This run uses the IHP SG13G2 PDK with a modified .lib file. The gates' delay, capacitance and power values were changed, so the results differ from those of the original IHP SG13G2. The other PDK files (.lef, .gds, wire RC) are unchanged.

--- src/rtl/accelerator_fifo_port.sv ---
// Router <-> accelerator port: two independent circular FIFOs with sticky error flags.
// Latency: one cycle from an accepted read request to registered data/valid; status flags registered.
// Backpressure: writes into a full FIFO are dropped unless a same-cycle read frees a slot; reads of an empty FIFO are ignored.

module fifo_core #(
    parameter int DEPTH = 16,
    parameter int WIDTH = 32
) (
    input  logic             clk,
    input  logic             reset,
    input  logic             wr_en,
    input  logic [WIDTH-1:0] wr_dat,
    input  logic             rd_en,
    output logic [WIDTH-1:0] rd_dat,
    output logic             rd_vld,
    output logic             empty,
    output logic             full,
    output logic             wr_drop,
    output logic             rd_drop
);
    localparam int PW = $clog2(DEPTH);
    localparam int CW = $clog2(DEPTH + 1);
    localparam logic [CW-1:0] FULL_CNT = CW'(DEPTH);

    logic [WIDTH-1:0] mem [DEPTH];
    logic [PW-1:0]    wr_ptr;
    logic [PW-1:0]    rd_ptr;
    logic [CW-1:0]    count;
    logic [CW-1:0]    count_nxt;
    logic             wr_ok;
    logic             rd_ok;

    // A full FIFO still accepts a write when a read frees a slot on the same edge.
    always_comb begin
        rd_ok   = rd_en && (count != '0);
        wr_ok   = wr_en && ((count != FULL_CNT) || rd_ok);
        wr_drop = wr_en && !wr_ok;
        rd_drop = rd_en && !rd_ok;
        count_nxt = count;
        case ({wr_ok, rd_ok})
            2'b10:   count_nxt = count + 1'b1;
            2'b01:   count_nxt = count - 1'b1;
            default: count_nxt = count;
        endcase
    end

    always_ff @(posedge clk) begin
        if (reset && wr_ok) begin
            mem[wr_ptr] <= wr_dat;
        end
    end

    // Pointer width is log2(DEPTH), so increments wrap from DEPTH-1 to 0.
    always_ff @(posedge clk) begin
        if (!reset) begin
            wr_ptr <= '0;
            rd_ptr <= '0;
            count  <= '0;
            empty  <= 1'b1;
            full   <= 1'b0;
            rd_dat <= '0;
            rd_vld <= 1'b0;
        end else begin
            if (wr_ok) begin
                wr_ptr <= wr_ptr + 1'b1;
            end
            if (rd_ok) begin
                rd_ptr <= rd_ptr + 1'b1;
                rd_dat <= mem[rd_ptr];
            end
            rd_vld <= rd_ok;
            count  <= count_nxt;
            empty  <= (count_nxt == '0);
            full   <= (count_nxt == FULL_CNT);
        end
    end
endmodule

module accelerator_fifo_port #(
    parameter int DEPTH = 16,
    parameter int WIDTH = 32
) (
    input  logic             clk,
    input  logic             reset,
    input  logic             put_req,
    input  logic             get_req,
    input  logic [WIDTH-1:0] router_data_in,
    output logic [WIDTH-1:0] router_data_out,
    output logic             router_data_valid,
    output logic             to_empty,
    output logic             to_full,
    output logic             from_empty,
    output logic             from_full,
    input  logic             acc_get,
    output logic [WIDTH-1:0] acc_data_out,
    output logic             acc_data_valid,
    input  logic             acc_put,
    input  logic [WIDTH-1:0] acc_data_in,
    output logic             overflow,
    output logic             underflow,
    output logic             proto_err
);
    logic proto_hit;
    logic to_wr_drop;
    logic to_rd_drop;
    logic from_wr_drop;
    logic from_rd_drop;

    // A simultaneous router put and get is a protocol violation; neither is performed.
    assign proto_hit = put_req && get_req;

    fifo_core #(.DEPTH(DEPTH), .WIDTH(WIDTH)) u_to_fifo (
        .clk     (clk),
        .reset   (reset),
        .wr_en   (put_req && !get_req),
        .wr_dat  (router_data_in),
        .rd_en   (acc_get),
        .rd_dat  (acc_data_out),
        .rd_vld  (acc_data_valid),
        .empty   (to_empty),
        .full    (to_full),
        .wr_drop (to_wr_drop),
        .rd_drop (to_rd_drop)
    );

    fifo_core #(.DEPTH(DEPTH), .WIDTH(WIDTH)) u_from_fifo (
        .clk     (clk),
        .reset   (reset),
        .wr_en   (acc_put),
        .wr_dat  (acc_data_in),
        .rd_en   (get_req && !put_req),
        .rd_dat  (router_data_out),
        .rd_vld  (router_data_valid),
        .empty   (from_empty),
        .full    (from_full),
        .wr_drop (from_wr_drop),
        .rd_drop (from_rd_drop)
    );

    always_ff @(posedge clk) begin
        if (!reset) begin
            overflow  <= 1'b0;
            underflow <= 1'b0;
            proto_err <= 1'b0;
        end else begin
            overflow  <= overflow  | to_wr_drop | from_wr_drop;
            underflow <= underflow | to_rd_drop | from_rd_drop;
            proto_err <= proto_err | proto_hit;
        end
    end
endmodule

--- config.mk ---
export PLATFORM = ihp-sg13g2
export DESIGN_NAME = accelerator_fifo_port
export DESIGN_NICKNAME = d
export VERILOG_FILES = /design/src/rtl/accelerator_fifo_port.sv
export SDC_FILE = /design/constraint.sdc
export NUM_CORES = 1
export LEC_CHECK = 0
export BUFFER_PORTS_ARGS = -buffer_cell sg13g2_buf_4
export CAP_MARGIN = 40
export CORE_AREA = 20 20 436 439
export CTS_BUF_LIST = sg13g2_buf_16
export DETAILED_ROUTE_END_ITERATION = 10
export DIE_AREA = 0 0 456 459
export LIB_FILES = /design/modified/sg13g2_stdcell_typ_1p20V_25C.lib
export PLACE_DENSITY = 0.78
export REMOVE_ABC_BUFFERS = 1
export SYNTH_ARGS = -nofsm -noshare
export SYNTH_HDL_FRONTEND = slang
export SYNTH_SLANG_ARGS = --single-unit
--- constraint.sdc ---
create_clock -name clk -period 1.4 [get_ports clk]
set_input_delay 0.21 -clock clk [delete_from_list [all_inputs] [get_ports clk]]
set_output_delay 0.21 -clock clk [all_outputs]
set_load 0.02 [all_outputs]
--- ihp-sg13g2_excerpts/config.mk ---
# Excerpt of ihp-sg13g2/config.mk
# The design's config.mk overrides what is set with ?=.
export DONT_USE_CELLS += \
sg13g2_lgcp_1 \
sg13g2_sighold \
sg13g2_slgcp_1 \
sg13g2_dfrbp_2
export MIN_ROUTING_LAYER    ?= Metal2
export MAX_ROUTING_LAYER    ?= Metal5
--- ihp-sg13g2_excerpts/tech.lef ---
# Excerpt of ihp-sg13g2/lef/sg13g2_tech.lef
LAYER Metal2
  TYPE ROUTING ;
  DIRECTION VERTICAL ;
  PITCH 0.48 ;
  WIDTH 0.20 ;
END Metal2
LAYER Metal3
  TYPE ROUTING ;
  DIRECTION HORIZONTAL ;
  PITCH 0.42 ;
  WIDTH 0.20 ;
END Metal3
LAYER Metal4
  TYPE ROUTING ;
  DIRECTION VERTICAL ;
  PITCH 0.48 ;
  WIDTH 0.20 ;
END Metal4
LAYER Metal5
  TYPE ROUTING ;
  DIRECTION HORIZONTAL ;
  PITCH 0.42 ;
  WIDTH 0.20 ;
END Metal5
# Excerpt of ihp-sg13g2/lef/sg13g2_stdcell.lef
SITE CoreSite
  CLASS CORE ;
  SIZE 0.48 BY 3.78 ;
END CoreSite
--- ihp-sg13g2_excerpts/setRC.tcl ---
# Excerpt of ihp-sg13g2/setRC.tcl
# kohm/um and pF/um, for estimates until the routed wires are extracted.
set_layer_rc -layer Metal2 -resistance 2.53519E-03 -capacitance 1.69121E-04
set_layer_rc -layer Metal3 -resistance 1.54329E-03 -capacitance 1.82832E-04
set_layer_rc -layer Metal4 -resistance 6.31424E-04 -capacitance 1.66454E-04
set_layer_rc -layer Metal5 -resistance 6.84051E-04 -capacitance 8.57431E-05
set_wire_rc -signal -resistance 2.07259E-03 -capacitance 1.73072E-04
set_wire_rc -clock -resistance 2.48603E-03 -capacitance 1.44812E-04
--- ihp-sg13g2_excerpts/modified/cells.lib ---
/* Modified .lib (not the original IHP SG13G2 values) */
/* An excerpt, not the whole library; the values are the modified ones that the flow read. It holds,
   for a selection of cell families, the type with the most total area after synthesis of run 1.
   Some cells of the worst setup path after layout of run 1 are included. Some of that path's arcs
   have their delay table, with only the index points near the path's slews and loads. Where several
   tables fit an arc's edges, the slowest sets its delay; tables that set no delay on this path are
   left out. The other tables are samples, cut to their first index points. Everything else is left
   out. */
/* /design/modified/sg13g2_stdcell_typ_1p20V_25C.lib (modified) */
library (sg13g2_stdcell_typ_1p20V_25C) {
  delay_model : table_lookup;
  capacitive_load_unit (1,pf);
  leakage_power_unit : "1pW";
  time_unit : "1ns";
  voltage_unit : "1V";
  nom_voltage : 1.2;
  power_lut_template (POWER_7x7ds1) {
    variable_1 : input_transition_time;
    variable_2 : total_output_net_capacitance;
  }
  lu_table_template (TIMING_DELAY_7x7ds1) {
    variable_1 : input_net_transition;
    variable_2 : total_output_net_capacitance;
  }
  power_lut_template (passive_POWER_7x1ds1) {
    variable_1 : input_transition_time;
  }
  cell (sg13g2_a22oi_1) {
    area : 10.8486;
    cell_leakage_power : 68.0439;
    pin (Y) {
      direction : "output";
      function : "!((A1*A2)+(B1*B2))";
      timing () {
        related_pin : "A1";
        timing_sense : negative_unate;
        timing_type : combinational;
        cell_rise (TIMING_DELAY_7x7ds1) {
          index_1 ("0.0186, 0.0966, 0.174");
          index_2 ("0.001, 0.0234, 0.039");
          values ( \
            "0.0519123, 0.178128, 0.264711", \
            "0.0787469, 0.210102, 0.297043", \
            "0.0947045, 0.236716, 0.324435" \
          );
        }
      }
    }
    pin (A1) {
      direction : "input";
      capacitance : 0.00297947;
      rise_capacitance : 0.00295735;
      fall_capacitance : 0.00300158;
    }
    pin (A2) {
      direction : "input";
      capacitance : 0.00297186;
      rise_capacitance : 0.00302118;
      fall_capacitance : 0.00292256;
    }
    pin (B1) {
      direction : "input";
      capacitance : 0.00291636;
      rise_capacitance : 0.00304805;
      fall_capacitance : 0.00278467;
    }
    pin (B2) {
      direction : "input";
      capacitance : 0.00289477;
      rise_capacitance : 0.00295564;
      fall_capacitance : 0.00283392;
    }
  }
  cell (sg13g2_and2_1) {
    area : 9.072;
    cell_leakage_power : 66.0528;
    pin (X) {
      direction : "output";
      function : "(A*B)";
    }
    pin (A) {
      direction : "input";
      capacitance : 0.00292394;
      rise_capacitance : 0.00292603;
      fall_capacitance : 0.00292185;
    }
    pin (B) {
      direction : "input";
      capacitance : 0.00291654;
      rise_capacitance : 0.00297792;
      fall_capacitance : 0.00285515;
    }
  }
  cell (sg13g2_and2_2) {
    area : 10.8864;
    pin (X) {
      direction : "output";
      function : "(A*B)";
      timing () {
        related_pin : "A";
        timing_sense : positive_unate;
        timing_type : combinational;
        cell_rise (TIMING_DELAY_7x7ds1) {
          index_1 ("0.0186, 0.0966, 0.174");
          index_2 ("0.001, 0.0468");
          values ( \
            "0.093572, 0.182294", \
            "0.135024, 0.224705", \
            "0.164692, 0.256544" \
          );
        }
      }
    }
    pin (A) {
      direction : "input";
      capacitance : 0.00291944;
      rise_capacitance : 0.00292404;
      fall_capacitance : 0.00291482;
    }
    pin (B) {
      direction : "input";
      capacitance : 0.0029362;
      rise_capacitance : 0.00300312;
      fall_capacitance : 0.00286928;
    }
  }
  cell (sg13g2_buf_2) {
    area : 9.072;
    pin (X) {
      direction : "output";
      function : "A";
      timing () {
        related_pin : "A";
        timing_sense : positive_unate;
        timing_type : combinational;
        cell_fall (TIMING_DELAY_7x7ds1) {
          index_1 ("0.0186, 0.0966, 0.174");
          index_2 ("0.001, 0.0468");
          values ( \
            "0.0604372, 0.121342", \
            "0.0963554, 0.158548", \
            "0.11997, 0.184048" \
          );
        }
      }
    }
    pin (A) {
      direction : "input";
      capacitance : 0.00264545;
      rise_capacitance : 0.00268963;
      fall_capacitance : 0.00260128;
    }
  }
  cell (sg13g2_buf_8) {
    area : 23.5872;
    cell_leakage_power : 415.614;
    pin (X) {
      direction : "output";
      function : "A";
      internal_power () {
        related_pin : "A";
        rise_power (POWER_7x7ds1) {
          index_1 ("0.0186, 0.0966, 0.174");
          index_2 ("0.001, 0.1872, 0.312");
          values ( \
            "0.0295248, 0.0329015, 0.0330723", \
            "0.0289432, 0.0312798, 0.0320877", \
            "0.0293066, 0.0307907, 0.0309752" \
          );
        }
      }
    }
    pin (A) {
      direction : "input";
      capacitance : 0.00865144;
      rise_capacitance : 0.00879594;
      fall_capacitance : 0.00850695;
    }
  }
  cell (sg13g2_dfrbpq_1) {
    area : 48.9888;
    cell_leakage_power : 423.728;
    pin (Q) {
      direction : "output";
      function : "IQ";
      timing () {
        related_pin : "CLK";
        timing_sense : non_unate;
        timing_type : rising_edge;
        cell_fall (TIMING_DELAY_7x7ds1) {
          index_1 ("0.0186, 0.0966, 0.174");
          index_2 ("0.001, 0.0234, 0.039");
          values ( \
            "0.157371, 0.2133, 0.248606", \
            "0.195732, 0.25179, 0.287235", \
            "0.221521, 0.277549, 0.312955" \
          );
        }
      }
    }
    pin (CLK) {
      direction : "input";
      capacitance : 0.00238192;
      rise_capacitance : 0.00255364;
      fall_capacitance : 0.00218159;
      internal_power () {
        rise_power (passive_POWER_7x1ds1) {
          index_1 ("0.0186, 0.0966, 0.174");
          values ( \
            "0.0106049, 0.0102341, 0.0102594" \
          );
        }
      }
    }
    pin (D) {
      direction : "input";
      capacitance : 0.00122087;
      rise_capacitance : 0.0012122;
      fall_capacitance : 0.00122956;
    }
    pin (RESET_B) {
      direction : "input";
      capacitance : 0.00437453;
      rise_capacitance : 0.00438307;
      fall_capacitance : 0.00436741;
    }
    ff (IQ,IQN) {
      clear : "RESET_B'";
      clocked_on : "CLK";
      next_state : "D";
    }
  }
  cell (sg13g2_inv_1) {
    area : 5.4432;
    cell_leakage_power : 40.9521;
    pin (Y) {
      direction : "output";
      function : "!(A)";
      timing () {
        related_pin : "A";
        timing_sense : negative_unate;
        timing_type : combinational;
        cell_rise (TIMING_DELAY_7x7ds1) {
          index_1 ("0.0186, 0.0966");
          index_2 ("0.001, 0.0234, 0.039");
          values ( \
            "0.0250889, 0.103574, 0.156327", \
            "0.0485967, 0.155402, 0.210257" \
          );
        }
      }
    }
    pin (A) {
      direction : "input";
      capacitance : 0.00252336;
      rise_capacitance : 0.0025689;
      fall_capacitance : 0.00247782;
    }
  }
  cell (sg13g2_mux2_1) {
    area : 18.144;
    cell_leakage_power : 189.681;
    pin (X) {
      direction : "output";
      function : "(!S*A0)+(S*A1)";
      timing () {
        related_pin : "S";
        timing_sense : negative_unate;
        timing_type : combinational;
        when : "(A0 * !A1)";
        cell_fall (TIMING_DELAY_7x7ds1) {
          index_1 ("0.0186, 0.0966, 0.174");
          index_2 ("0.001, 0.0234");
          values ( \
            "0.163556, 0.241527", \
            "0.202951, 0.280836", \
            "0.228054, 0.305801" \
          );
        }
      }
      internal_power () {
        related_pin : "S";
        rise_power (POWER_7x7ds1) {
          index_1 ("0.0186, 0.0966");
          index_2 ("0.001, 0.0234, 0.039");
          values ( \
            "0.00807833, 0.00841706, 0.00844153", \
            "0.00799703, 0.00831859, 0.00837057" \
          );
        }
      }
    }
    pin (A0) {
      direction : "input";
      capacitance : 0.00347569;
      rise_capacitance : 0.00352876;
      fall_capacitance : 0.0034226;
    }
    pin (A1) {
      direction : "input";
      capacitance : 0.00360576;
      rise_capacitance : 0.00365862;
      fall_capacitance : 0.0035529;
    }
    pin (S) {
      direction : "input";
      capacitance : 0.00631289;
      rise_capacitance : 0.00637074;
      fall_capacitance : 0.00625504;
    }
  }
  cell (sg13g2_nand2_1) {
    area : 7.2576;
    cell_leakage_power : 57.6844;
    pin (Y) {
      direction : "output";
      function : "!(A*B)";
      timing () {
        related_pin : "A";
        timing_sense : negative_unate;
        timing_type : combinational;
        cell_rise (TIMING_DELAY_7x7ds1) {
          index_1 ("0.0186, 0.0966, 0.174");
          index_2 ("0.001, 0.0234");
          values ( \
            "0.0204462, 0.0781743", \
            "0.039335, 0.116562", \
            "0.0487614, 0.146977" \
          );
        }
      }
    }
    pin (A) {
      direction : "input";
      capacitance : 0.00294365;
      rise_capacitance : 0.00298619;
      fall_capacitance : 0.0029011;
    }
    pin (B) {
      direction : "input";
      capacitance : 0.00303768;
      rise_capacitance : 0.00315795;
      fall_capacitance : 0.0029174;
    }
  }
  cell (sg13g2_nor2_1) {
    area : 7.2576;
    cell_leakage_power : 72.9727;
    pin (Y) {
      direction : "output";
      function : "!(A+B)";
    }
    pin (A) {
      direction : "input";
      capacitance : 0.00340556;
      rise_capacitance : 0.00337364;
      fall_capacitance : 0.00343748;
    }
    pin (B) {
      direction : "input";
      capacitance : 0.00326935;
      rise_capacitance : 0.0033519;
      fall_capacitance : 0.00318678;
    }
  }
  cell (sg13g2_nor4_2) {
    area : 21.7728;
    pin (Y) {
      direction : "output";
      function : "!(A+B+C+D)";
      timing () {
        related_pin : "A";
        timing_sense : negative_unate;
        timing_type : combinational;
        cell_rise (TIMING_DELAY_7x7ds1) {
          index_1 ("0.0186, 0.0966, 0.174");
          index_2 ("0.001, 0.0468, 0.078");
          values ( \
            "0.125661, 0.436309, 0.644658", \
            "0.154426, 0.465696, 0.674793", \
            "0.173245, 0.487769, 0.697104" \
          );
        }
      }
      timing () {
        related_pin : "C";
        timing_sense : negative_unate;
        timing_type : combinational;
        cell_fall (TIMING_DELAY_7x7ds1) {
          index_1 ("0.0186, 0.0966");
          index_2 ("0.001, 0.0468");
          values ( \
            "0.0311294, 0.0907791", \
            "0.0637306, 0.143991" \
          );
        }
      }
    }
    pin (A) {
      direction : "input";
      capacitance : 0.00644995;
      rise_capacitance : 0.00637543;
      fall_capacitance : 0.00652445;
    }
    pin (B) {
      direction : "input";
      capacitance : 0.00640322;
      rise_capacitance : 0.00638379;
      fall_capacitance : 0.00642264;
    }
    pin (C) {
      direction : "input";
      capacitance : 0.00635271;
      rise_capacitance : 0.00638417;
      fall_capacitance : 0.00632125;
    }
    pin (D) {
      direction : "input";
      capacitance : 0.00619805;
      rise_capacitance : 0.00640492;
      fall_capacitance : 0.00599117;
    }
  }
  cell (sg13g2_o21ai_1) {
    area : 9.072;
    cell_leakage_power : 64.5864;
    pin (Y) {
      direction : "output";
      function : "!((A1+A2)*B1)";
      timing () {
        related_pin : "A1";
        timing_sense : negative_unate;
        timing_type : combinational;
        cell_rise (TIMING_DELAY_7x7ds1) {
          index_1 ("0.0186, 0.0966");
          index_2 ("0.001, 0.0234");
          values ( \
            "0.0808782, 0.270589", \
            "0.115371, 0.309799" \
          );
        }
      }
    }
    pin (A1) {
      direction : "input";
      capacitance : 0.00401214;
      rise_capacitance : 0.00412237;
      fall_capacitance : 0.00390191;
    }
    pin (A2) {
      direction : "input";
      capacitance : 0.00397531;
      rise_capacitance : 0.00419777;
      fall_capacitance : 0.00375286;
    }
    pin (B1) {
      direction : "input";
      capacitance : 0.00381946;
      rise_capacitance : 0.00392655;
      fall_capacitance : 0.00371237;
    }
  }
  cell (sg13g2_or4_1) {
    area : 14.5152;
    cell_leakage_power : 59.5723;
    pin (X) {
      direction : "output";
      function : "(A+B+C+D)";
      timing () {
        related_pin : "A";
        timing_sense : positive_unate;
        timing_type : combinational;
        cell_rise (TIMING_DELAY_7x7ds1) {
          index_1 ("0.0186, 0.0966");
          index_2 ("0.001, 0.0234, 0.039");
          values ( \
            "0.06755, 0.137191, 0.181376", \
            "0.11063, 0.180118, 0.224318" \
          );
        }
      }
    }
    pin (A) {
      direction : "input";
      capacitance : 0.00256197;
      rise_capacitance : 0.00257501;
      fall_capacitance : 0.00254893;
    }
    pin (B) {
      direction : "input";
      capacitance : 0.00247218;
      rise_capacitance : 0.00250693;
      fall_capacitance : 0.00243744;
    }
    pin (C) {
      direction : "input";
      capacitance : 0.00243975;
      rise_capacitance : 0.00249022;
      fall_capacitance : 0.00238929;
    }
    pin (D) {
      direction : "input";
      capacitance : 0.00235847;
      rise_capacitance : 0.0024617;
      fall_capacitance : 0.00225523;
    }
  }
  cell (sg13g2_tiehi) {
    area : 7.2576;
    cell_leakage_power : 36.001;
    pin (L_HI) {
      direction : "output";
      function : "1";
    }
  }
  cell (sg13g2_xnor2_1) {
    area : 14.5152;
    cell_leakage_power : 95.4358;
    pin (Y) {
      direction : "output";
      function : "!(A^B)";
      timing () {
        related_pin : "A";
        timing_sense : non_unate;
        timing_type : combinational;
        cell_rise (TIMING_DELAY_7x7ds1) {
          index_1 ("0.0186, 0.0966, 0.174");
          index_2 ("0.001, 0.0234, 0.039");
          values ( \
            "0.0386212, 0.132355, 0.196206", \
            "0.0581758, 0.155194, 0.219304", \
            "0.0703235, 0.174921, 0.239585" \
          );
        }
      }
    }
    pin (A) {
      direction : "input";
      capacitance : 0.00685858;
      rise_capacitance : 0.00689908;
      fall_capacitance : 0.00681809;
    }
    pin (B) {
      direction : "input";
      capacitance : 0.00620774;
      rise_capacitance : 0.00623372;
      fall_capacitance : 0.00618175;
    }
  }
}
The following results are with the modified .lib, not the original.
; ---- After elaboration in Yosys (flattened, before gate mapping)
; Memories as Yosys holds them, arrays and structs flattened. A register that Yosys moved wholly into a read port is not among the register bits.
; Index checks and enable logic that the tools add are counted.
[totals]
regBits = 35
latch_bits = 0
ramBits = 1024
rom_bits = 0
inputBits = 70
mem_count = 2
[memory_table]
columns = memory, words, word_bits, read_ports, rd_clocked_by_memory_dff, wr, line
row1 = u_from_fifo.mem, 16, 32, 1, 1, 1, 25  ; logic [WIDTH-1:0] mem [DEPTH];
row2 = u_to_fifo.mem, 16, 32, 1, 1, 1, 25
[op_classes]
addsub = 8
mul = 0
div = 0
n_lt_le_gt_ge = 0
n_eq_ne = 8
shift = 0
n_mux = 6
bitwise = 5
reduce_logical = 27
[ops]
columns = op, n
row1 = $pmux W5 S2, 2
row2 = $add A4 B1 Y4 const B, 4
row3 = $logic_and A1 B1 Y1, 13
row4 = $add A5 B1 Y5 const B, 2
row5 = $eq A5 B5 Y1 const B, 2
row6 = $logic_not A5 Y1, 2
row7 = $ne A5 B5 Y1 const B, 2
row8 = $reduce_bool A5 Y1, 2
row9 = $sub A5 B1 Y5 const B, 2
row10 = $logic_not A1 Y1, 8
row11 = $or A1 B1 Y1, 5
row12 = $eq A2 B1 Y1 const B, 2
row13 = $eq A2 B2 Y1 const B, 2
row14 = $mux W1, 4
row15 = $logic_or A1 B1 Y1, 2

; ---- Logic depth before layout (Yosys ltp)
; Gate-level depths: netlist of run 1.
[depth]
word_depth = 8
ltp_mapped = 10
depth_no_buf = 5

; ---- By module
; A second synthesis of run 1 with hierarchy kept.
[hier_totals]
cells_unflattened = 3336
hier_area_um2 = 96044.5
[by_module_without_submodules]
columns = module, n_inst, cells_each, area_each_um2
row1 = fifo_core (u_from_fifo), 1, 1658, 48356.1
row2 = fifo_core (u_to_fifo), 1, 1666, 47447.1
row3 = accelerator_fifo_port, 1, 12, 241.3

; ---- Least setup slack after synthesis of run 1
; OpenSTA, ideal clock, no wires.
[synth_timing]
path_type = flip-flop to flip-flop
start = register u_to_fifo.count[0]
end = memory u_to_fifo.mem[9][11]
setup_ps = 126
arrival_time_ps = 1299
t_required_ps = 1274
setup_slack_ps = -25
stages_incl_launch_ff = 11
path_buffers = 5
synth_period_minus_slack_ps = 1425
cell_sequence = dfrbpq_1 buf_4 nor4_1 buf_4 and2_1 buf_4 nor3_2 nand2_1 buf_4 buf_4 mux2_1
[synth_between]
elab_chain_len = 7
word_cells_on_any_way = 8
classes_between = eq/ne (1) / mux (2) / reduce/logical (5)
[synth_rtl]
columns = element, line
row1 = from (decl), 28  ; logic [CW-1:0] count;
row2 = from (signal assigned), 72  ; count <= count_nxt;
row3 = $reduce_bool A5 Y1, 35  ; rd_ok = rd_en && (count != '0);
row4 = $logic_and A1 B1 Y1, 35
row5 = $logic_or A1 B1 Y1 *, 36  ; wr_ok = wr_en && ((count != FULL_CNT) || rd_ok);
row6 = $logic_and A1 B1 Y1 *, 36
row7 = $logic_and A1 B1 Y1 *, 48  ; if (reset && wr_ok) begin
row8 = $mux W1 *, 48
row9 = $mux W1 (implied by the code) *, 49  ; mem[wr_ptr] <= wr_dat;
row10 = to (decl), 25
; Mark *: on every way between the ends. The rest lies on a longest branch, timed or not.

; ---- Worst setup path in the final report of run 1
[layout_timing]
start = register u_to_fifo.count[0]
end = memory u_to_fifo.mem[12][11]
; Same word-level chain as after synthesis.

; ---- The excerpt's cells in the synthesized netlist of run 1
[synth_cell_usage]
columns = cell, n, area_um2
row1 = dfrbpq_1, 1123, 55014.4
row2 = mux2_1, 997, 18089.6
row3 = buf_8, 80, 1887.0
row4 = a22oi_1, 165, 1790.0
row5 = buf_2, 87, 789.3
row6 = nand2_1, 64, 464.5
row7 = nor2_1, 39, 283.0
row8 = inv_1, 47, 255.8
row9 = nor4_2, 9, 196.0
row10 = xnor2_1, 10, 145.2
row11 = and2_1, 13, 117.9
row12 = o21ai_1, 7, 63.5
row13 = or4_1, 1, 14.5
row14 = tiehi, 1, 7.3
row15 = other types (23), 691, 15349.8
row16 = all cells, 3334, 94467.8

; ---- Slew, load and delay along the final worst setup path of run 1
; Loads are pin plus wire capacitance. Wire resistance can move a delay away from a plain table lookup.
[layout_path_start]
path_type = flip-flop to flip-flop
launch_clock_arrival_ns = 0.4033
[layout_arcs]
columns = cell, pins, edge_in_out, wire_delay_in_ns, in_slew_ns, fanout, load_pF, arc_delay_ns
row1 = dfrbpq_1, CLK->Q, rise->fall, 0.0000, 0.0233, 2, 0.0099, 0.1820
row2 = nor4_2, A->Y, fall->rise, 0.0001, 0.0399, 2, 0.0072, 0.1759
row3 = and2_2, A->X, rise->rise, 0.0000, 0.1408, 3, 0.0140, 0.1778
row4 = buf_2, A->X, rise->rise, 0.0003, 0.0557, 2, 0.0131, 0.0916
row5 = nor4_2, C->Y, rise->fall, 0.0001, 0.0380, 1, 0.0041, 0.0436
row6 = buf_2, A->X, fall->fall, 0.0000, 0.0553, 3, 0.0239, 0.1076
row7 = buf_2, A->X, fall->fall, 0.0009, 0.0486, 2, 0.0154, 0.0934
row8 = nand2_1, A->Y, fall->rise, 0.0002, 0.0358, 1, 0.0121, 0.0554
row9 = buf_8, A->X, rise->rise, 0.0002, 0.0673, 6, 0.0882, 0.1106
row10 = buf_4, A->X, rise->rise, 0.0020, 0.0564, 4, 0.0313, 0.1147
row11 = mux2_1, S->X, rise->fall, 0.0002, 0.0469, 1, 0.0120, 0.2161
[layout_capture]
arrival_time_ns = 1.7761
t_required_ns = 1.6758
setup_slack_ns = -0.1003

The following results are with the modified .lib, not the original.
==> impl_summary.txt, run 1 <==
----------------------------------------------------
[Timing]
  Max-fanout violation count ... 1
  Setup slack of the critical path after layout ... -0.100 ns
  Max-slew headroom at the worst pin ... 0.885
  Min Tclk post-route ... about 1.5 ns
  Worst Tran Pin Value ... roughly 0.29 ns
  Ratio of final minimum period to clock period ... 1.07
  Fin Clk Skew ... between 0.01 and 0.015 ns
  Number of failing setup endpoints in the final timing report ... around 480
  Final Max Tran Viols ... 0
  Fin. Hold Viols ... 0
  Max Clock Freq ... around 0.67 GHz
  Setup repair after global routing missed its margin ... yes

[GRT]
  Largest net degree at the start of global routing ... 17
  Routing usage on Metal4 ... 0.00159
  Global-route usage over all layers ... 0.104
  Metal3 global-route usage ... 0.159
  Initial antenna violation count ... 0
  Wire length of the first global-routing pass ... approximately 260000 µm
  Metal2 demand-to-capacity share in global routing ... 0.268
  Via count of the first global-routing pass ... 33400
  Global route hottest layer ... Metal2
  Global-route congestion overflow total ... 0

[Setup path]
  Type of destination of the critical path ... flip-flop
  Worst EP required ... 1.68 ns
  Setup crit start kind ... flip-flop
  Arrival time at the worst endpoint ... 1.78 ns
  Largest fanout on the critical path ... 6
  Critical path start-end classification ... reg2reg

[Floorplanning]
  Number of ports placed on the die boundary ... ~140
  Full die area ... ~210000 µm²
  Tap cell instance count ... 0
  Floorplan core area ... ~170000 µm²
  Vertical die dimension ... approximately 460 µm
  Chip Width ... between 400 and 500 µm
  Total number of placement rows ... 110
  Initial core utilization ... 0.547

[Flow run]
  Max-cap violation count ... 0

[Yosys]
  Flip-flop cell with the highest count after synthesis ... sg13g2_dfrbpq_1
  Post-synth cell types ... 37
  Combined area of all synthesized cells ... roughly 94000 µm²
  Sequential-to-total area share from yosys stat ... 0.582
  Post-synthesis instance total ... around 3300
  Warnings, synthesis ... 1
  Yosys reg bits ... roughly 1100
  Avg Synthesized Cell Area ... 28.3 µm²

[Power and ir drop]
  Total power ... 81.7 mW
  Switching component of the power ... ~15 mW
  Largest vdd supply drop ... 19.7 mV
  Power share of the sequential group ... 0.556
  Combinational power share ... 0.119
  Portion of total power attributed to the clock network ... 0.325
  Switching fraction of total power ... 0.178
  Power density over the cells ... 685 nW/µm²
  Cell leakage power ... approximately 3000 nW
  Cell Int Power ... 67.2 mW

[Drt]
  DRT Pass-1 Iters ... 5
  Number of vias in the routed layout ... slightly above 30000
  DRC violations left ... 0
  First-iteration detailed-routing DRC count ... between 1500 and 2000
  Post-DRT Antenna Nets ... 0
  Via density ... between 6 and 7
  Total routed wirelength ... 171000 µm
  Post-DR wirelength/cell ... between 30 and 40 µm

[Status]
  Failing checks ... fanout limit, setup timing
  Status ... complete, but fails checks

[CTS]
  CTS H-Tree Depth ... 5
  Clock tree root buffer cell ... sg13g2_buf_16
  CTS tree ... done
  Sinks on the clock net ... around 1100
  Number of CTS-inserted buffers ... 190
  Maximum buffer depth of the clock tree ... 4
  Worst skew pair latency ... a little over 0.4 ns
  Clock transition at path regs ... roughly 0.03 ns

[Place]
  Port-buffer cells ... approximately 140
  HPWL after DPL ... 124000 µm
  Placer Congestion ... 0.485
  Setup Slack @ Placement ... -0.182 ns

[Cells and area]
  Signed area change from the synthesized netlist to the final layout ... 26.3%
  Top library cells by usage in the layout, fill and taps aside ... sg13g2_tiehi, sg13g2_dfrbpq_1, sg13g2_mux2_1
  Fin nets ... approximately 5200
  Fraction of layout cells with a size suffix above 1 ... 0.157
  Number of antenna repair diodes ... 0
  Leading cell type in the layout, fill and taps excluded ... sg13g2_tiehi
  Post-layout utilization of the core ... 0.690

[Min path]
  HP Class ... in2reg

----------------------------------------------------
[per-layer routing]
| metal | share of wire | wire length, µm |
|---|---|---|
| Metal5 | 0.00026 | 45 |
| Metal4 | 0.017 | 2850 |
| Metal3 | 0.41 | 70800 |
| Metal2 | 0.57 | 97300 |
[state kept, by name (all words and copies together), names as in the netlist, 4 cells and up]
register            cells
u_to_fifo.count         5
u_to_fifo.mem         512
u_to_fifo.rd_ptr        4
u_from_fifo.mem       512
u_from_fifo.rd_dat     32
u_from_fifo.wr_ptr      4
u_to_fifo.rd_dat       32
u_from_fifo.count       5
u_from_fifo.rd_ptr      4
u_to_fifo.wr_ptr        4
[power by group through the flow]
stage          combinational (mW)  clock, mW  sequential [mW]
2_1_floorplan                5.51          0             46.0
3_3_place_gp                 9.38          0             45.6
3_5_place_dp                 9.50          0             45.7
4_1_cts                      9.68       26.6             45.4
5_1_grt                      10.3       27.8             45.6
6_report                     9.75       26.5             45.4
[final cells by class]
cell class              count  area [µm²]
tie cells                1123        8150
repair buffers            848       13300
fillers                  6721       53500
multi-input cells        1751       33300
clock inverters             1        10.9
clock buffers             203        9210
flip-flops and latches   1123       55000
inverters                  48         267
[cells in the mapped netlist (6+ instances only)]
master	count	area, µm²
sg13g2_nand3_1	16	145
sg13g2_a21oi_1	42	381
sg13g2_buf_1	178	1290
sg13g2_buf_8	80	1890
sg13g2_nand2_1	64	464
sg13g2_a21o_1	35	445
sg13g2_mux2_1	997	18100
sg13g2_inv_1	47	256
sg13g2_mux4_1	256	9750
sg13g2_xor2_1	9	131
sg13g2_buf_4	27	392
sg13g2_o21ai_1	7	63.5
sg13g2_xnor2_1	10	145
sg13g2_nor4_2	9	196
sg13g2_dfrbpq_1	1123	55000
sg13g2_nor2_1	39	283
sg13g2_mux2_2	32	639
sg13g2_buf_2	87	789
sg13g2_dlygate4sd2_1	7	102
sg13g2_nand4_1	6	65.3
sg13g2_nor3_1	12	109
sg13g2_and2_1	13	118
sg13g2_nor2b_1	8	72.6
sg13g2_buf_16	32	1450
sg13g2_a22oi_1	165	1790
[path summary, 6_finish.rpt]
check | startpoint | end | slack, ns | cells past startpoint
max | u_to_fifo.count[0] | u_to_fifo.mem[12][11] | -0.10 | 10
min | router_data_in[1] | u_to_fifo.mem[12][1] | 0.07 | 2
max reg2reg | u_to_fifo.count[0] | u_to_fifo.mem[12][11] | -0.10 | 10
min reg2reg | proto_err | proto_err | 0.31 | 2
[worst max-delay path, stage by stage (launching register included)]
cell             delay, ns
sg13g2_dfrbpq_1       0.18
sg13g2_nor4_2         0.18
sg13g2_and2_2         0.18
sg13g2_buf_2          0.09
sg13g2_nor4_2         0.04
sg13g2_buf_2          0.11
sg13g2_buf_2          0.09
sg13g2_nand2_1        0.06
sg13g2_buf_8          0.11
sg13g2_buf_4          0.11
sg13g2_mux2_1         0.22
[per-stage QoR]
step	instances	TNS (ns)	instance area [µm²]	hold WS (ns)
6_report	5097	-12.17	119000	0.0670
5_1_grt	5097	-92.32	119000	0.00398
4_1_cts	5090	-6.91	119000	0.00893
3_5_place_dp	4828	-82.43	108000	0.303
3_3_place_gp	4828	-73.28	108000	0.300
2_1_floorplan	4045	-1096.03	96700	0.292
[logic make-up (layout without fill, tap and decap cells)]
family                 after synthesis  in the layout  share of synthesized area
multiplexers                      1285           1285                      0.302
flip-flops                        1123           1123                      0.582
buffers and inverters              459           1100                     0.0654
AO/OA/AOI/OAI                      253            253                     0.0290
AND/OR/NAND/NOR                    194            194                     0.0187
XOR/XNOR                            19             19                    0.00292
other                                1           1123                  0.0000768
[what timing repair did]
item | in CTS | in global routing
hold buffers | 53 | 0
setup buffers | 8 | 9
cloned | 0 | 0
pin swaps | 3 | 10
endpoints found under the hold margin | 159 | 0
resized for setup | 66 | 35
endpoints found under the setup margin | 725 | 1041
Note: power is estimated with default switching activity, not from simulation.
==> inputs of run 2 (changes only) <==
--- a/config.mk
+++ b/config.mk
@@ -5,14 +5,15 @@
 export SDC_FILE = /design/constraint.sdc
 export NUM_CORES = 1
 export LEC_CHECK = 0
+export ABC_AREA = 1
 export BUFFER_PORTS_ARGS = -buffer_cell sg13g2_buf_4
 export CAP_MARGIN = 40
-export CORE_AREA = 20 20 436 439
+export CORE_AREA = 20 20 567 352
 export CTS_BUF_LIST = sg13g2_buf_16
 export DETAILED_ROUTE_END_ITERATION = 10
-export DIE_AREA = 0 0 456 459
+export DIE_AREA = 0 0 587 372
 export LIB_FILES = /design/modified/sg13g2_stdcell_typ_1p20V_25C.lib
-export PLACE_DENSITY = 0.78
+export PLACE_DENSITY = 0.77
 export REMOVE_ABC_BUFFERS = 1
 export SYNTH_ARGS = -nofsm -noshare
 export SYNTH_HDL_FRONTEND = slang
The following results are with the modified .lib, not the original.
==> impl_summary.txt, run 2 <==
----------------------------------------------------
[Power and ir drop]
  Cell leakage power ... ~2700 nW
  Largest vdd supply drop ... between 15 and 20 mV
  Power density over the cells ... around 650 nW/µm²

[Timing]
  Max Clock Freq ... between 0.6 and 0.7 GHz
  Min Tclk post-route ... ~1.6 ns
  Number of failing setup endpoints in the final timing report ... ~760
  Final Max Tran Viols ... 0
  Fin Clk Skew ... 0.0228 ns
  Setup slack of the critical path after layout ... -0.185 ns
  Fin. Hold Viols ... 0
  Ratio of final minimum period to clock period ... 1.13
  Worst Tran Pin Value ... 0.392 ns
  Max-slew headroom at the worst pin ... 0.844
  Setup repair after global routing missed its margin ... yes
  Max-fanout violation count ... 1

[CTS]
  Sinks on the clock net ... around 1100
  CTS H-Tree Depth ... 5
  CTS tree ... done
  Maximum buffer depth of the clock tree ... 4
  Clock tree root buffer cell ... sg13g2_buf_16
  Number of CTS-inserted buffers ... 190
  Worst skew pair latency ... between 0.4 and 0.5 ns
  Clock transition at path regs ... ~0.02 ns

[Cells and area]
  Fill cell instance count of the final layout ... 6970
  Signed area change from the synthesized netlist to the final layout ... 34.7%
  Top library cells by usage in the layout, fill and taps aside ... sg13g2_nand2_1, sg13g2_o21ai_1, sg13g2_tiehi
  Final standard cell count with taps included and fillers excluded ... 7912
  Registers with the highest flip-flop counts ... u_from_fifo.mem (512), u_to_fifo.mem (512)
  Fin nets ... approximately 8000
  Fraction of layout cells with a size suffix above 1 ... 0.158
  Number of antenna repair diodes ... 0
  Finished layout cell area ... ~130000 µm²
  Leading cell type in the layout, fill and taps excluded ... sg13g2_nand2_1

[Yosys]
  Ranking of synthesized cells by instance count ... sg13g2_nand2_1, sg13g2_o21ai_1, sg13g2_dfrbpq_1
  Post-synth cell types ... 34
  Yosys reg bits ... roughly 1100
  Flip-flop cell with the highest count after synthesis ... sg13g2_dfrbpq_1
  Warnings, synthesis ... 1
  Sequential-to-total area share from yosys stat ... 0.561
  Post-synthesis instance total ... roughly 5800
  Post-synth top area cell ... sg13g2_dfrbpq_1
  Combined area of all synthesized cells ... roughly 98000 µm²
  Avg Synthesized Cell Area ... around 17 µm²
  Yosys top cell area share ... 0.561
  Largest cells by area after synthesis ... sg13g2_dfrbpq_1, sg13g2_o21ai_1, sg13g2_nand2_1, sg13g2_buf_8, sg13g2_a21oi_1
  Cell with the most instances after synthesis ... sg13g2_nand2_1

[Status]
  Status ... complete, but fails checks
  Failing checks ... fanout limit, setup timing

[Flow run]
  Max-cap violation count ... 0

[Floorplanning]
  Number of ports placed on the die boundary ... roughly 140
  Floorplan core area ... between 150000 and 200000 µm²
  Total number of placement rows ... 87
  Full die area ... around 220000 µm²
  Vertical die dimension ... 372 µm
  Tap cell instance count ... 0
  Chip Width ... ~590 µm
  Initial core utilization ... 0.546

[Setup path]
  Worst r2r path cells ... 11
  Reg2reg start ... u_to_fifo.rd_ptr[0]
  Slowest cell on the critical path ... sg13g2_o21ai_1
  Slowest Stage Delay on Critical Path ... 0.22 ns
  Setup crit start kind ... flip-flop
  Largest fanout on the critical path ... 8
  Cell-by-cell listing of the critical path ... buf_8 > buf_8 > buf_8 > buf_1 > buf_1 > o21ai_1 > nand4_1 > nand3_1 > nand3_1 > nand2b_1 > inv_1
  R2R setup slack ... -0.19 ns
  Critical R2R Capture ... u_to_fifo.rd_dat[10]
  Type of destination of the critical path ... flip-flop
  Critical path start-end classification ... reg2reg
  Most repeated library cell on the critical path ... sg13g2_buf_8
  Worst EP required ... around 1.7 ns
  Arrival time at the worst endpoint ... 1.87 ns

[Drt]
  DRC violations left ... 0
  Total routed wirelength ... between 200000 and 300000 µm
  Via density ... between 6 and 7
  Post-DR wirelength/cell ... between 30 and 40 µm
  First-iteration detailed-routing DRC count ... 3840
  Number of vias in the routed layout ... ~50000
  DRT Pass-1 Iters ... 5
  Post-DRT Antenna Nets ... 0

[GRT]
  Via count of the first global-routing pass ... around 47000
  Wire length of the first global-routing pass ... between 300000 and 400000 µm
  Global-route usage over all layers ... 0.132
  Initial antenna violation count ... 0
  Global-route congestion overflow total ... 0
  Largest net degree at the start of global routing ... 17

[Place]
  HPWL after DPL ... between 150000 and 200000 µm
  Port-buffer cells ... roughly 140
  Placed Area ... roughly 110000 µm²
  Placed Instances ... roughly 7500
  Placer Congestion ... between 0.4 and 0.5

[Min path]
  Source of the worst hold timing path ... acc_data_in[22]
  Worst min-delay path endpoint ... u_from_fifo.mem[13][22]
  HP Class ... in2reg
  Hold Crit Depth ... 3

----------------------------------------------------
==> run 2: cell count changes in the layout (fill, tap and decap cells not counted), sizes merged, moves of 157 or more <==
cell,previous run,this run
inv,49,373
buf,998,1464
a22oi,165,8
nor2,39,231
o21ai,7,1232
a21oi,42,387
mux2,1029,3
nand2,69,1313
mux4,256,0
nand3,16,199
==> run 2: report_power, final <==
group	total [mW]	internal, mW	switching [mW]
sequential	45.6	44.6	1.01
clock	26.9	16.9	10.1
combinational	13.0	5.43	7.59
==> run 2: what timing repair did <==
action                                  in CTS  in global routing
pin swaps                                   36                 43
resized for setup                          388                416
setup buffers                               49                108
endpoints found under the setup margin     959               1086
gates cloned                                 0                  0
hold buffers                                60                  0
hold endpoints to repair                   156                  0
==> run 2: cell type report <==
type	count	area [µm²]	area share
sequential	1123	55000	0.416
multi-input combinational	3769	33000	0.249
timing repair buffer	1321	24700	0.187
clock buffer	203	9210	0.0697
tie	1123	8150	0.0617
inverter	372	2100	0.0159
clock inverter	1	10.9	0.0000824
==> run 2: kinds of logic after synthesis <==
group,Yosys count,share of synthesized area
xor+xnor,11,0.00163
buf+inv,935,0.108
other cells,1,0.0000740
flops,1123,0.561
compound gates,1729,0.166
simple gates,2026,0.163
mux,3,0.000555
==> run 2: how the worst max path moves through the flow <==
| stage | start | to | slack [ns] | depth (start not counted) |
|---|---|---|---|---|
| floorplan | u_to_fifo.rd_ptr[0] | u_to_fifo.rd_dat[21] | -5.10 | 7 |
| global placement | get_req | u_to_fifo.mem[14][5] | -0.30 | 12 |
| detailed placement | get_req | u_to_fifo.mem[11][7] | -0.32 | 12 |
| CTS | u_to_fifo.count[4] | u_to_fifo.mem[11][7] | -0.08 | 10 |
| global route | u_from_fifo.count[4] | u_from_fifo.mem[0][26] | -0.31 | 11 |
| finish | u_to_fifo.rd_ptr[0] | u_to_fifo.rd_dat[10] | -0.19 | 11 |
==> run 2: stage by stage <==
step	utilization	hold WS, ns	TNS, ns	total power, mW	setup slack, ns
finish	0.735	0.119	-31.08	85.6	-0.185
global route	0.735	0.0621	-160.62	87.8	-0.309
CTS	0.704	0.0243	-8.74	83.7	-0.0766
detailed placement	0.624	0.289	-180.01	56.7	-0.324
global placement	0.624	0.284	-171.54	56.4	-0.301
floorplan	-	0.273	-918.65	51.5	-5.10
==> run 2: worst max-delay path, delay by kind of cell (launching register included) <==
family / cells / cell delay (ns)
AO/OA/AOI/OAI: 1 / 0.22
buffers and inverters: 6 / 0.58
flip-flops: 1 / 0.21
AND/OR/NAND/NOR: 4 / 0.44
==> run 2: layer usage <==
layer / global-route usage / wire [µm]
Metal2: 0.297 / 118000
Metal3: 0.235 / 115000
Metal4: 0.00316 / 16600
Metal5: 0 / 425
==> inputs of run 3 (changes only) <==
--- a/config.mk
+++ b/config.mk
@@ -8,13 +8,12 @@
 export ABC_AREA = 1
 export BUFFER_PORTS_ARGS = -buffer_cell sg13g2_buf_4
 export CAP_MARGIN = 40
-export CORE_AREA = 20 20 567 352
+export CORE_AREA = 20 20 593 368
 export CTS_BUF_LIST = sg13g2_buf_16
 export DETAILED_ROUTE_END_ITERATION = 10
-export DIE_AREA = 0 0 587 372
+export DIE_AREA = 0 0 613 388
 export LIB_FILES = /design/modified/sg13g2_stdcell_typ_1p20V_25C.lib
-export PLACE_DENSITY = 0.77
-export REMOVE_ABC_BUFFERS = 1
+export PLACE_DENSITY = 0.71
 export SYNTH_ARGS = -nofsm -noshare
 export SYNTH_HDL_FRONTEND = slang
 export SYNTH_SLANG_ARGS = --single-unit
The following results are with the modified .lib, not the original.
==> impl_summary.txt, run 3 (synthesis results as in run 2) <==
----------------------------------------------------
[Power and ir drop]
  Cell Int Power ... 67.0 mW
  Largest vdd supply drop ... 42.8 mV
  Total power ... ~86 mW
  Switching component of the power ... approximately 19 mW
  Portion of total power attributed to the clock network ... 0.315
  Power share of the sequential group ... 0.532
  Switching fraction of total power ... 0.218
  Combinational power share ... 0.153
  Cell leakage power ... 3300 nW
  Power density over the cells ... roughly 640 nW/µm²

[Drt]
  DRT Pass-1 Iters ... 5
  Total routed wirelength ... roughly 240000 µm
  Routed length on Metal2 ... between 100000 and 150000 µm
  Number of vias in the routed layout ... between 40000 and 50000
  Top sig layer ... Metal5
  First-iteration detailed-routing DRC count ... between 2000 and 3000
  Metal4 wirelength from detailed routing ... about 11000 µm
  Via density ... approximately 6
  Post-DRT Antenna Nets ... 0
  DRC violations left ... 0
  Metal3 WL post-DR ... ~120000 µm
  Post-DR wirelength/cell ... approximately 30 µm

[Floorplanning]
  Full die area ... 238000 µm²
  Vertical die dimension ... between 300 and 400 µm
  Tap cell instance count ... 0
  Total number of placement rows ... 91
  Chip Width ... just over 600 µm
  Number of ports placed on the die boundary ... 143
  Floorplan core area ... between 150000 and 200000 µm²
  Initial core utilization ... 0.498

[CTS]
  Clock transition at path regs ... approximately 0.020 ns
  Clock tree root buffer cell ... sg13g2_buf_16
  Number of CTS-inserted buffers ... between 150 and 200
  Maximum buffer depth of the clock tree ... 4
  Worst skew pair latency ... around 0.43 ns
  CTS H-Tree Depth ... 5
  CTS tree ... done
  Sinks on the clock net ... approximately 1100

[Cells and area]
  Fraction of layout cells with a size suffix above 1 ... 0.168
  Registers with the highest flip-flop counts ... u_from_fifo.mem (512), u_to_fifo.mem (512)
  Top library cells by usage in the layout, fill and taps aside ... sg13g2_nand2_1, sg13g2_o21ai_1, sg13g2_tiehi
  Finished layout cell area ... ~130000 µm²
  Fin nets ... 8005
  Final standard cell count with taps included and fillers excluded ... roughly 8000
  Signed area change from the synthesized netlist to the final layout ... 36.0%
  Number of antenna repair diodes ... 0
  Leading cell type in the layout, fill and taps excluded ... sg13g2_nand2_1

[Status]
  Failing checks ... fanout limit, setup timing
  Status ... complete, but fails checks

[GRT]
  Via count of the first global-routing pass ... between 40000 and 50000
  Initial antenna violation count ... 1
  Global-route congestion overflow total ... 0
  Largest net degree at the start of global routing ... 17
  Wire length of the first global-routing pass ... approximately 340000 µm
  Global-route usage over all layers ... 0.123

[Place]
  Port-buffer cells ... approximately 140
  Placed Area ... 113000 µm²
  Placed Instances ... between 7000 and 8000
  Setup Slack @ Placement ... -0.269 ns
  HPWL after DPL ... between 150000 and 200000 µm
  Placer Congestion ... between 0.4 and 0.5

[Setup path]
  Arrival time at the worst endpoint ... roughly 1.8 ns
  Worst EP required ... between 1.5 and 2 ns
  Setup crit start kind ... flip-flop
  Type of destination of the critical path ... flip-flop
  Critical path start-end classification ... reg2reg
  Largest fanout on the critical path ... 8

[Timing]
  Fin. Hold Viols ... 0
  Min Tclk post-route ... around 1.6 ns
  Number of failing setup endpoints in the final timing report ... 700
  Setup slack of the critical path after layout ... -0.174 ns
  Setup repair after global routing missed its margin ... yes
  Max-fanout violation count ... 1
  Ratio of final minimum period to clock period ... 1.12
  Max Clock Freq ... 0.635 GHz
  Final Max Tran Viols ... 0
  Worst Tran Pin Value ... ~0.43 ns
  Max-slew headroom at the worst pin ... 0.828
  Fin Clk Skew ... approximately 0.024 ns

[Min path]
  HP Class ... in2reg

[Flow run]
  Max-cap violation count ... 0

----------------------------------------------------
==> run 3: per-stage QoR <==
step | TNS, ns | hold slack (ns) | utilization
global route | -143.79 | 0.0270 | 0.677
detailed placement | -147.54 | 0.288 | 0.572
global placement | -143.70 | 0.284 | 0.572
CTS | -33.82 | 0.0139 | 0.649
floorplan | 0 | 0.273 | -
finish | -36.00 | 0.0972 | 0.677
==> run 3: final timing paths <==
| path | from | to | slack [ns] | cells past startpoint |
|---|---|---|---|---|
| setup / recovery | u_to_fifo.count[4] | u_to_fifo.mem[7][1] | -0.17 | 11 |
| hold / removal | acc_data_in[24] | u_from_fifo.mem[11][24] | 0.1 | 3 |
| setup reg to reg | u_to_fifo.count[4] | u_to_fifo.mem[7][1] | -0.17 | 11 |
| hold reg to reg | u_to_fifo.mem[5][8] | u_to_fifo.mem[5][8] | 0.29 | 2 |
==> run 3: repair_timing <==
action	in CTS	in global routing
gates resized for setup	456	470
endpoints found under the hold margin	172	0
hold buffers	61	0
setup buffers	69	94
endpoints found under the setup margin	984	1066
pin swaps	68	56
gates cloned	0	0
==> run 3: critical path: stages, from the launching register on <==
cell             delay, ns
sg13g2_dfrbpq_1       0.18
sg13g2_inv_2          0.05
sg13g2_nor2_2         0.05
sg13g2_nand3_1        0.05
sg13g2_nand2_2        0.07
sg13g2_buf_8          0.10
sg13g2_nor3_2         0.13
sg13g2_and2_2         0.23
sg13g2_nand2_2        0.14
sg13g2_buf_8          0.14
sg13g2_buf_16         0.09
sg13g2_o21ai_1        0.16
==> run 3: layout make-up <==
| type | instances | area (µm²) |
|---|---|---|
| multi-input combinational | 3769 | 33100 |
| inverter | 372 | 2080 |
| fill | 8693 | 63500 |
| timing repair buffer | 1356 | 25900 |
| clock buffer | 203 | 9210 |
| tie | 1123 | 8150 |
| clock inverter | 1 | 10.9 |
| sequential | 1123 | 55000 |
==> run 3: power groups by stage <==
stage | registers, mW | logic (mW) | clock network, mW
finish | 45.6 | 13.1 | 27.0
global route | 45.8 | 14.2 | 28.2
CTS | 45.6 | 12.0 | 26.9
detailed placement | 45.9 | 11.5 | 0
global placement | 45.8 | 11.2 | 0
floorplan | 45.7 | 6.83 | 0
==> run 3: metal layers <==
layer   global-route usage  up-vias
Metal5                   0        -
Metal4             0.00306       45
Metal3               0.231     1679
Metal2               0.258    21900
Metal1                   -    23500
